[config.mk]
export PLATFORM = asap7
export DESIGN_NAME = seq_booth_multiplier
export DESIGN_NICKNAME = d
export VERILOG_FILES = /design/src/rtl/booth_pkg.sv /design/src/rtl/booth_step.sv /design/src/rtl/seq_booth_multiplier.sv
export SDC_FILE = /design/constraint.sdc
export NUM_CORES = 1
export LEC_CHECK = 0
export ABC_CLOCK_PERIOD_IN_PS = 590
export BUFFER_PORTS_ARGS = -buffer_cell BUFx2_ASAP7_75t_R
export CORE_MARGIN = 3
export CORE_UTILIZATION = 48
export CORNER = TC
export CTS_BUF_LIST = BUFx8_ASAP7_75t_R BUFx16f_ASAP7_75t_R
export DETAILED_ROUTE_END_ITERATION = 7
export PLACE_DENSITY = 0.71
export SYNTH_ARGS = -nofsm -noshare
export SYNTH_HDL_FRONTEND = slang
export SYNTH_HIERARCHICAL = 1
export SYNTH_MINIMUM_KEEP_SIZE = 0
export SYNTH_SLANG_ARGS = --single-unit
export TNS_END_PERCENT = 50
[constraint.sdc]
# times in ps, capacitances in fF
create_clock -name clk -period 590 [get_ports clk]
set_clock_uncertainty 10 [all_clocks]
set_input_delay 118 -clock clk [delete_from_list [all_inputs] [get_ports clk]]
set_output_delay 118 -clock clk [all_outputs]
set_load 5 [all_outputs]
[src/rtl/booth_pkg.sv]
// rtl/booth_pkg.sv - shared types and helpers for the radix-2 Booth multipliers
package booth_pkg;

  typedef enum logic [1:0] {
    IDLE = 2'd0,
    CALC = 2'd1,
    DONE = 2'd2
  } state_t;

  typedef enum logic [1:0] {
    BOOTH_NOP = 2'd0,
    BOOTH_ADD = 2'd1,
    BOOTH_SUB = 2'd2
  } booth_op_t;

  // Counter must hold WIDTH+1 steps.
  function automatic int cnt_width(input int width);
    return $clog2(width + 2);
  endfunction

  // Radix-2 recode of {q[0], q(-1)}.
  function automatic booth_op_t booth_recode(input logic q0, input logic q_m1);
    case ({q0, q_m1})
      2'b01:   return BOOTH_ADD;
      2'b10:   return BOOTH_SUB;
      default: return BOOTH_NOP;
    endcase
  endfunction

endpackage

[src/rtl/booth_step.sv]
// rtl/booth_step.sv - one combinational radix-2 Booth step (add/sub then arithmetic shift)
// Ports:
//   acc       in   WIDTH+2  partial-product accumulator
//   q         in   WIDTH+1  multiplier shift register (extended operand)
//   q_m1      in   1        bit shifted out of q on the previous step
//   a         in   WIDTH+1  extended multiplicand
//   acc_next  out  WIDTH+2  accumulator after the step
//   q_next    out  WIDTH+1  multiplier register after the step
//   q_m1_next out  1        new q(-1)
module booth_step
  import booth_pkg::*;
#(
  parameter int WIDTH = 8
) (
  input  logic [WIDTH+1:0] acc,
  input  logic [WIDTH:0]   q,
  input  logic             q_m1,
  input  logic [WIDTH:0]   a,
  output logic [WIDTH+1:0] acc_next,
  output logic [WIDTH:0]   q_next,
  output logic             q_m1_next
);

  logic [WIDTH+1:0] a_ext;
  logic [WIDTH+1:0] sum;
  booth_op_t        op;

  always_comb begin
    // One extra sign bit so subtracting the most-negative operand cannot overflow.
    a_ext = {a[WIDTH], a};
    op    = booth_recode(q[0], q_m1);
    case (op)
      BOOTH_ADD: sum = acc + a_ext;
      BOOTH_SUB: sum = acc - a_ext;
      default:   sum = acc;
    endcase
    // Arithmetic right shift of {sum, q, q_m1}.
    acc_next  = {sum[WIDTH+1], sum[WIDTH+1:1]};
    q_next    = {sum[0], q[WIDTH:1]};
    q_m1_next = q[0];
  end

endmodule

[src/rtl/seq_booth_multiplier.sv]
// rtl/seq_booth_multiplier.sv - sequential radix-2 Booth multiplier with valid/ready handshakes
// Ports:
//   clk        in   1        rising-edge clock
//   rst_n      in   1        asynchronous active-low reset
//   in_valid   in   1        operands and mode valid
//   in_ready   out  1        idle, able to accept operands
//   a          in   WIDTH    multiplicand
//   b          in   WIDTH    multiplier
//   is_signed  in   1        1 = two's-complement operands, 0 = unsigned
//   out_valid  out  1        product valid
//   out_ready  in   1        consumer accepts product
//   product    out  2*WIDTH  exact a*b in the captured mode
//   busy       out  1        operation in progress or result pending
module seq_booth_multiplier
  import booth_pkg::*;
#(
  parameter int WIDTH = 8
) (
  input  logic                 clk,
  input  logic                 rst_n,
  input  logic                 in_valid,
  output logic                 in_ready,
  input  logic [WIDTH-1:0]     a,
  input  logic [WIDTH-1:0]     b,
  input  logic                 is_signed,
  output logic                 out_valid,
  input  logic                 out_ready,
  output logic [2*WIDTH-1:0]   product,
  output logic                 busy
);

  localparam int            CW    = cnt_width(WIDTH);
  localparam logic [CW-1:0] STEPS = CW'(WIDTH + 1);

  state_t           state;
  logic [WIDTH+1:0] acc;
  logic [WIDTH:0]   q;
  logic [WIDTH:0]   m;
  logic             q_m1;
  logic [CW-1:0]    cnt;

  logic [WIDTH+1:0] acc_n;
  logic [WIDTH:0]   q_n;
  logic             q_m1_n;

  booth_step #(.WIDTH(WIDTH)) u_step (
    .acc       (acc),
    .q         (q),
    .q_m1      (q_m1),
    .a         (m),
    .acc_next  (acc_n),
    .q_next    (q_n),
    .q_m1_next (q_m1_n)
  );

  assign in_ready  = (state == IDLE);
  assign busy      = (state != IDLE);
  assign out_valid = (state == DONE);

  always_ff @(posedge clk or negedge rst_n) begin
    if (!rst_n) begin
      state   <= IDLE;
      acc     <= '0;
      q       <= '0;
      m       <= '0;
      q_m1    <= 1'b0;
      cnt     <= '0;
      product <= '0;
    end else begin
      case (state)
        IDLE: begin
          if (in_valid) begin
            // Extending to WIDTH+1 bits lets one signed Booth datapath
            // serve both modes: unsigned operands become non-negative.
            m     <= {is_signed & a[WIDTH-1], a};
            q     <= {is_signed & b[WIDTH-1], b};
            acc   <= '0;
            q_m1  <= 1'b0;
            cnt   <= STEPS;
            state <= CALC;
          end
        end
        CALC: begin
          acc  <= acc_n;
          q    <= q_n;
          q_m1 <= q_m1_n;
          cnt  <= cnt - CW'(1);
          if (cnt == CW'(1)) begin
            // Low 2*WIDTH bits of {acc, q} after the final step.
            product <= {acc_n[WIDTH-2:0], q_n};
            state   <= DONE;
          end
        end
        DONE: begin
          if (out_ready) state <= IDLE;
        end
        default: state <= IDLE;
      endcase
    end
  end

endmodule

==> results of run 1 <==
## synthesized netlist by cell type (all sizes together)
library cell and instances:
AND4 1, MAJ 5, AO221 7, AND5 1, AND3 12, OR2 6, NAND2 30, AO32 12
NOR2 11, OAI22 1, AOI21 1, OA211 5, AND2 13, NOR3 1, OR3 6, BUF 26
AOI211 3, OA22 1, AO31 3, FA 2, OR4 1, OAI21 2, XNOR2 15, DFFASRHQN 51
XOR2 7, OA21 31, AO22 1, AO21 25, TIEHI 1, NAND3 3, OR5 1, INV 64
## registers in the layout, summed over array words and instances (netlist names)
signal	cells
acc	10
cnt	4
m	9
product	16
q	9
q_m1	1
state	2
## cell families after synthesis
group                    Yosys count  share of synthesized area
other                              1                   0.000919
AO/OA/AOI/OAI                     92                      0.218
buffers and inverters             90                      0.108
flip-flops                        51                      0.406
adder cells (fa/ha/maj)            7                     0.0224
XOR/XNOR                          22                     0.0759
AND/OR/NAND/NOR                   86                      0.169
## layer usage
| metal | share of wire | up-vias | track usage |
|---|---|---|---|
| M5 | 0.039 | 0 | 0.0117 |
| M6 | 0 | 0 | 0 |
| M1 | - | 1217 | - |
| M4 | 0.096 | 24 | 0.0177 |
| M3 | 0.46 | 121 | 0.0735 |
| M7 | 0 | - | 0 |
| M2 | 0.40 | 1702 | 0.0906 |
## cell usage in the layout, fill, tap and decap left out, types with 2 or more instances in the layout
master,n
INVx1,63
DFFASRHQNx1,51
TIEHIx1,51
BUFx2,39
OA21x2,31
NAND2x1,30
AO21x1,25
AND2x2,12
AND3x1,12
AO32x1,12
NOR2x1,11
XNOR2x2,10
AO221x1,7
OR3x1,6
XOR2x2,6
OA211x2,5
OR2x2,5
BUFx8,5
XNOR2x1,5
MAJx2,5
AOI211x1,3
AO31x2,3
NAND3x1,3
OAI21x1,2
INVx5,2
BUFx3,2
FAx1,2
## area by class of cell
class	count	area (µm²)
Clock inverter	3	0.292
Inverter	64	2.81
Tie cell	51	2.23
Fill cell	546	42.8
Multi-Input combinational cell	207	23.1
Tap cell	72	2.10
Timing Repair Buffer	41	3.02
Sequential cell	51	19.3
Clock buffer	5	0.875
## worst register-to-register path, stage delays in order (launching register included)
cell and delay (ps):
DFFASRHQNx1 61, INVx1 33, INVx2 20, OA21x2 32, XNOR2x1 27, AO21x1 26, MAJx2 27, INVx1 12
FAx1 26, MAJx2 38, MAJx2 31, MAJx2 29, MAJx2 28, XOR2x2 27, NAND2x1 14, XNOR2x1 24
AO32x1 25
## path summary, 6_finish.rpt
path / from / slack [ps] / depth (start not counted) / to
setup / recovery: q[0] / 81 / 16 / acc[7]
hold / removal: m[8] / 45 / 1 / m[8]
setup reg to reg: q[0] / 81 / 16 / acc[7]
hold reg to reg: m[8] / 45 / 1 / m[8]
max in group asynchronous: rst_n / 428 / 1 / acc[0]
min in group asynchronous: rst_n / 100 / 1 / acc[6]
## stage by stage
step                      setup WS [ps]  cell area, µm²
final                              81.1            53.8
after global routing               64.5            53.8
after CTS                          80.7            53.8
after detailed placement           81.8            52.6
after global placement             85.7            52.6
after floorplan                    97.4            49.8
==> flow_summary.toml, run 1 <==
[job]
cap_viol_max_count = 0

[worst_setup_path]
cp_slowest_stage_delay_ps = 61
cp_num_buf_inv = 3
setup.worst_path.end_class = "register"
critPathArrivalTime_ps = 531
path_max_fanout = 6
crit_required_ps = 612
crit_chain = "INVx1 > INVx2 > OA21x2 > XNOR2x1 > AO21x1 > MAJx2 > INVx1 > FAx1 > MAJx2 > MAJx2 > MAJx2 > MAJx2 > XOR2x2 > NAND2x1 > XNOR2x1 > AO32x1"
start_kind = "register"
cpMaxStageDelayCell = "DFFASRHQNx1"
path_class = "reg2reg"
cpMostUsedCell = "MAJx2"
cp_top_family = "adder cells"

[floorplanning]
die_area_um2 = 255
design.core.area_um2 = 96.6
die_x_um = 16.0
chipHeight_um = 16.0
rows = 36
ios = 40
start_util = 0.493

[timing]
relSlewSlack = 0.252
fmax_mhz = 1970
tns_ps = 0
period_share = 0.863
post-route-min-period_ps = 509
hold_viol_final = 0
drv_slew = 0
rsz0062_at_grt = "false"
tightestPinTransition_ps = 239
whs_ps = 45.4
setup_viol = 0

[run_status]
status = "complete, no violations"

[final_layout]
syn2layout_area_growth_pct = 12.9
drive_above_1_share = 0.310
nets = 444
postLayoutCoreUtil = 0.557
instances_no_fill = 494
antennaDiodeCount = 0

[clock_network]
cts.path.max_buffers = 2
holdBufCountCts = 0
cts_root_buf = "BUFx8"
tritoncts = "done"
cts.repair.resized = 0
clk_pin_slew_ps = 20
htree_levels = 2
cts_buffers = 5
worstSkewPairLatency_ps = 50
tritoncts_num_sinks = 51
post-cts-setup-buffers = 0

[synth]
synth_largest_area_cell = "DFFASRHQNx1"
postSynthAreaPerCell_um2 = 0.136
yosys_warnings = 33
ys_ff_latch = 51
synth_area_um2 = 47.6
seq_area_frac_synth = 0.406
yosysTopAreaCellShare = 0.406
synthCells = 349
ys_types = 41
netlist_top_cells_area = "DFFASRHQNx1 (41%), OA21x2 (6.6%), INVx1 (5.8%)"

[place]
dp_hpwl_um = 652
gp_congestion = 0.525
portBuffers = 39
place_inst = 486

[drt]
m2Wirelength_um = 335
ant_nets = 0
dr_wl_m4_um = 80
drt-wirelength-per-cell_um = 1.68
vias_per_cell = 6.20
drt_iter0_markers = 104
drt_wl_total_um = 830
drc = 0
vias = 3064
wl_m3_um = 382
dr.pass1.iters = 3

[grt]
grt_pass1_vias = 2871
grt_max_degree = 52
grt_usage = 0.0396
overflow = 0
grt_pass1_wl_um = 1390

[hold_path]
min-delay-path-class = "reg2reg"
Power of run 1 is left out: the tool's default activity adds up to more than one toggle a clock period on the data nets, which glitch-free logic cannot reach.
==> inputs of run 2 (changes only) <==
--- a/config.mk
+++ b/config.mk
@@ -5,7 +5,7 @@
 export SDC_FILE = /design/constraint.sdc
 export NUM_CORES = 1
 export LEC_CHECK = 0
-export ABC_CLOCK_PERIOD_IN_PS = 590
+export ABC_CLOCK_PERIOD_IN_PS = 620
 export BUFFER_PORTS_ARGS = -buffer_cell BUFx2_ASAP7_75t_R
 export CORE_MARGIN = 3
 export CORE_UTILIZATION = 48
@@ -13,6 +13,8 @@
 export CTS_BUF_LIST = BUFx8_ASAP7_75t_R BUFx16f_ASAP7_75t_R
 export DETAILED_ROUTE_END_ITERATION = 7
 export PLACE_DENSITY = 0.71
+export REMOVE_ABC_BUFFERS = 1
+export SETUP_SLACK_MARGIN = 2.0
 export SYNTH_ARGS = -nofsm -noshare
 export SYNTH_HDL_FRONTEND = slang
 export SYNTH_HIERARCHICAL = 1
==> constraint.sdc (replaced) <==
# times in ps, capacitances in fF
create_clock -name clk -period 620 [get_ports clk]
set_clock_uncertainty 10 [all_clocks]
set_input_delay 124 -clock clk [delete_from_list [all_inputs] [get_ports clk]]
set_output_delay 124 -clock clk [all_outputs]
set_load 5 [all_outputs]
==> flow_summary.toml, run 2 (synthesis gave the netlist of run 1 again) <==
[final_layout]
top_regs = "product: 16 flops, acc: 10 flops"
syn2layout_area_growth_pct = 13.3
final_area_um2 = 53.9
top_register = "product"
largest_register_ffs = 16
antennaDiodeCount = 0
final_common_cell = "INVx1"
drive_above_1_share = 0.310
nets = 444
mostFrequentLayoutCells = "INVx1 (63), DFFASRHQNx1 (51), TIEHIx1 (51), BUFx2 (39), OA21x2 (31)"

[clock_network]
cts_root_buf = "BUFx8"
tritoncts = "done"
clk_pin_slew_ps = 21
cts.repair.resized = 0
worstSkewPairLatency_ps = 51
post-cts-setup-buffers = 0
tritoncts_num_sinks = 51
htree_levels = 2
holdBufCountCts = 0
cts.path.max_buffers = 2
cts_buffers = 5

[drt]
ant_nets = 0
vias = 3002
drc = 0
drt_wl_total_um = 811
drt_iter0_markers = 57
dr.pass1.iters = 4
vias_per_cell = 6.08
drt-wirelength-per-cell_um = 1.64

[timing]
tns_ps = 0
tightestPinTransition_ps = 220
drv_slew = 0
setup_viol = 0
rsz0062_at_grt = "false"
post-route-min-period_ps = 512
period_share = 0.825
hold_viol_final = 0
fmax_mhz = 1950
relSlewSlack = 0.313

[floorplanning]
chipHeight_um = 16.0
rows = 36
design.core.area_um2 = 96.6
ios = 40
die_area_um2 = 255
die_x_um = 16.0
start_util = 0.493

[place]
portBuffers = 39
gp_congestion = 0.535
dpl_cell_area_um2 = 52.6
dp_hpwl_um = 629

[worst_setup_path]
critPathArrivalTime_ps = 534
path_class = "reg2reg"
path_max_fanout = 6
start_kind = "register"
crit_required_ps = 643
setup.worst_path.end_class = "register"

[job]
cap_viol_max_count = 0

[hold_path]
min-delay-path-class = "reg2reg"

[run_status]
status = "complete, no violations"

[grt]
grt_max_degree = 52
grt_pass1_wl_um = 1310
grt_pass1_vias = 2682
overflow = 0
grt_usage = 0.0376
-- run 2: cell types whose count changed in the layout (fill, tap and decap cells not counted), sizes merged --
cell and change:
CKINVDC +1, INV -1
-- run 2: metal layers --
metal / global-route usage / wire [µm] / vias up
M7: 0 / 0 / -
M2: 0.0868 / 330 / 1629
M5: 0.0146 / 39 / 0
M6: 0 / 0 / 0
M1: - / - / 1218
M4: 0.0134 / 67 / 24
M3: 0.0691 / 372 / 131
-- run 2: stage by stage --
step                       util  hold slack (ps)  cells  setup slack [ps]
after floorplan               -             44.7    373               125
after global placement    0.545             46.5    486               116
after detailed placement  0.545             46.8    486               111
after CTS                 0.559             46.3    494               111
after global routing      0.559             48.3    494              92.6
final                     0.559             45.9    494               108
-- run 2: path summary, 6_finish.rpt --
check                      startpoint    endpoint  depth (start not counted)  slack, ps
max in group asynchronous       rst_n  product[1]                          1        452
max reg2reg                      q[0]      acc[7]                         16        108
min reg2reg                      m[8]        m[8]                          1         46
min in group asynchronous       rst_n      acc[7]                          1        105
min                              m[8]        m[8]                          1         46
max                              q[0]      acc[7]                         16        108
-- run 2: cell type report --
| class | instances | area (µm²) |
|---|---|---|
| clock buffer | 5 | 0.875 |
| clock inverter | 3 | 0.481 |
| fill | 527 | 42.6 |
| inverter | 64 | 2.81 |
| multi-input combinational | 207 | 23.1 |
| sequential | 51 | 19.3 |
| tap | 72 | 2.10 |
| tie | 51 | 2.23 |
| timing repair buffer | 41 | 3.02 |
-- run 2: critical path, cell delays in order (launching register included) --
cell,delay [ps]
DFFASRHQNx1,61
INVx1,33
INVx2,20
OA21x2,32
XNOR2x1,27
AO21x1,26
MAJx2,28
INVx1,12
FAx1,27
MAJx2,38
MAJx2,30
MAJx2,29
MAJx2,28
XOR2x2,27
NAND2x1,14
XNOR2x1,24
AO32x1,25
Power of run 2 is left out for the same reason.
==> inputs of run 3 (changes only) <==
--- a/config.mk
+++ b/config.mk
@@ -5,7 +5,7 @@
 export SDC_FILE = /design/constraint.sdc
 export NUM_CORES = 1
 export LEC_CHECK = 0
-export ABC_CLOCK_PERIOD_IN_PS = 620
+export ABC_CLOCK_PERIOD_IN_PS = 480
 export BUFFER_PORTS_ARGS = -buffer_cell BUFx2_ASAP7_75t_R
 export CORE_MARGIN = 3
 export CORE_UTILIZATION = 48
==> constraint.sdc (replaced) <==
# times in ps, capacitances in fF
create_clock -name clk -period 480 [get_ports clk]
set_clock_uncertainty 10 [all_clocks]
set_input_delay 96 -clock clk [delete_from_list [all_inputs] [get_ports clk]]
set_output_delay 96 -clock clk [all_outputs]
set_load 5 [all_outputs]
==> flow_summary.toml, run 3 (synthesis gave the netlist of run 1 again) <==
[worst_setup_path]
setup.worst_path.end_class = "register"
start_kind = "register"
reg2regPathDepth = 15
critPathArrivalTime_ps = 496
r2r-end = "acc[7]"
timing.rr.start = "q[0]"
r2r_slack_ps = 6
worstSetupStartpoint = "q[0]"
crit_required_ps = 502
path_class = "reg2reg"
path_max_fanout = 4
endpoint = "acc[7]"

[timing]
tightestPinTransition_ps = 248
fin_ws_ps = 6.28
rsz0062_at_grt = "true"
hold_viol_final = 0
whs_ps = 45.9
setup_viol = 0
period_share = 0.987
drv_slew = 0
relSlewSlack = 0.225
post-route-min-period_ps = 474
fmax_mhz = 2110

[floorplanning]
ios = 40
chipHeight_um = 16.0
die_x_um = 16.0
die_area_um2 = 255
design.core.area_um2 = 96.6
start_util = 0.493
rows = 36

[clock_network]
worstSkewPairLatency_ps = 50
htree_levels = 2
tritoncts = "done"
cts_root_buf = "BUFx8"
cts.path.max_buffers = 2
holdBufCountCts = 0
clk_pin_slew_ps = 19
cts_buffers = 5
tritoncts_num_sinks = 51

[drt]
ant_nets = 0
drc = 0
drt-wirelength-per-cell_um = 1.61
drt_iter0_markers = 86
vias = 3168
vias_per_cell = 6.09
drt_wl_total_um = 837
dr.pass1.iters = 2

[grt]
overflow = 0
grt_usage = 0.0391
grt_max_degree = 52
grt_pass1_wl_um = 1340
grt_pass1_vias = 2786

[final_layout]
final_common_cell = "INVx1"
largest_register_ffs = 16
top_regs = "product: 16 flops, acc: 10 flops"
syn2layout_area_growth_pct = 18.1
nets = 470
top_register = "product"
instances_no_fill = 520
mostFrequentLayoutCells = "INVx1 (55), DFFASRHQNx1 (51), TIEHIx1 (51), BUFx2 (39), OA21x2 (31)"
drive_above_1_share = 0.368
fillCellCount = 554
antennaDiodeCount = 0

[hold_path]
hp-start = "m[8]"
min-delay-path-class = "reg2reg"

[place]
dp_hpwl_um = 647
place_ws_ps = -3.27
gp_congestion = 0.545
place_inst = 502
portBuffers = 39

[job]
cap_viol_max_count = 0

[run_status]
status = "complete, no violations"
==> run 3: worst max-delay path: stages, from the launching register on <==
cell and delay [ps]:
DFFASRHQNx1 65, INVx2 19, AND5x1 43, AOI211x1 15, AO21x1 28, MAJx2 29, INVx2 9, FAx1 23
MAJx2 38, MAJx2 30, MAJx2 29, MAJx2 28, XOR2x2 27, NAND2x1 14, XNOR2x1 24, AO32x1 25
==> run 3: per-stage QoR <==
stage / setup TNS [ps] / instance area, µm² / utilization
3_5_place_dp: -3.27 / 54.0 / 0.559
6_report: 0 / 56.2 / 0.582
2_1_floorplan: -15.1 / 47.5 / -
5_1_grt: -3.35 / 56.2 / 0.582
4_1_cts: 0 / 55.4 / 0.573
3_3_place_gp: 0 / 54.0 / 0.559
==> run 3: what timing repair did <==
action / 4_1_cts / 5_1_grt
pin swaps: 2 / 4
setup buffers: 1 / 9
resized for setup: 3 / 5
endpoints found under the setup margin: 1 / 1
==> run 3: cell type report <==
cell class	instances	area, µm²	area share
clock buffer	6	1.05	0.0187
tap	72	2.10	0.0373
timing repair buffer	67	5.29	0.0941
inverter	64	2.93	0.0521
sequential	51	19.3	0.344
tie	51	2.23	0.0397
clock inverter	2	0.190	0.00337
multi-input combinational	207	23.1	0.411
==> run 3: worst min-delay path by stage <==
stage,endpoint,depth (start not counted)
after detailed placement,m[8],1
after global routing,m[8],1
after global placement,m[8],1
final,m[8],1
after CTS,m[8],1
after floorplan,m[8],1
==> run 3: metal layers <==
metal,vias to the layer above,GRT usage,wire length (µm)
M7,-,0,0
M6,0,0,0
M5,0,0.0190,50
M4,25,0.0123,71
M3,137,0.0701,380
M2,1739,0.0902,334
M1,1267,-,-
Power of run 3 is left out for the same reason.
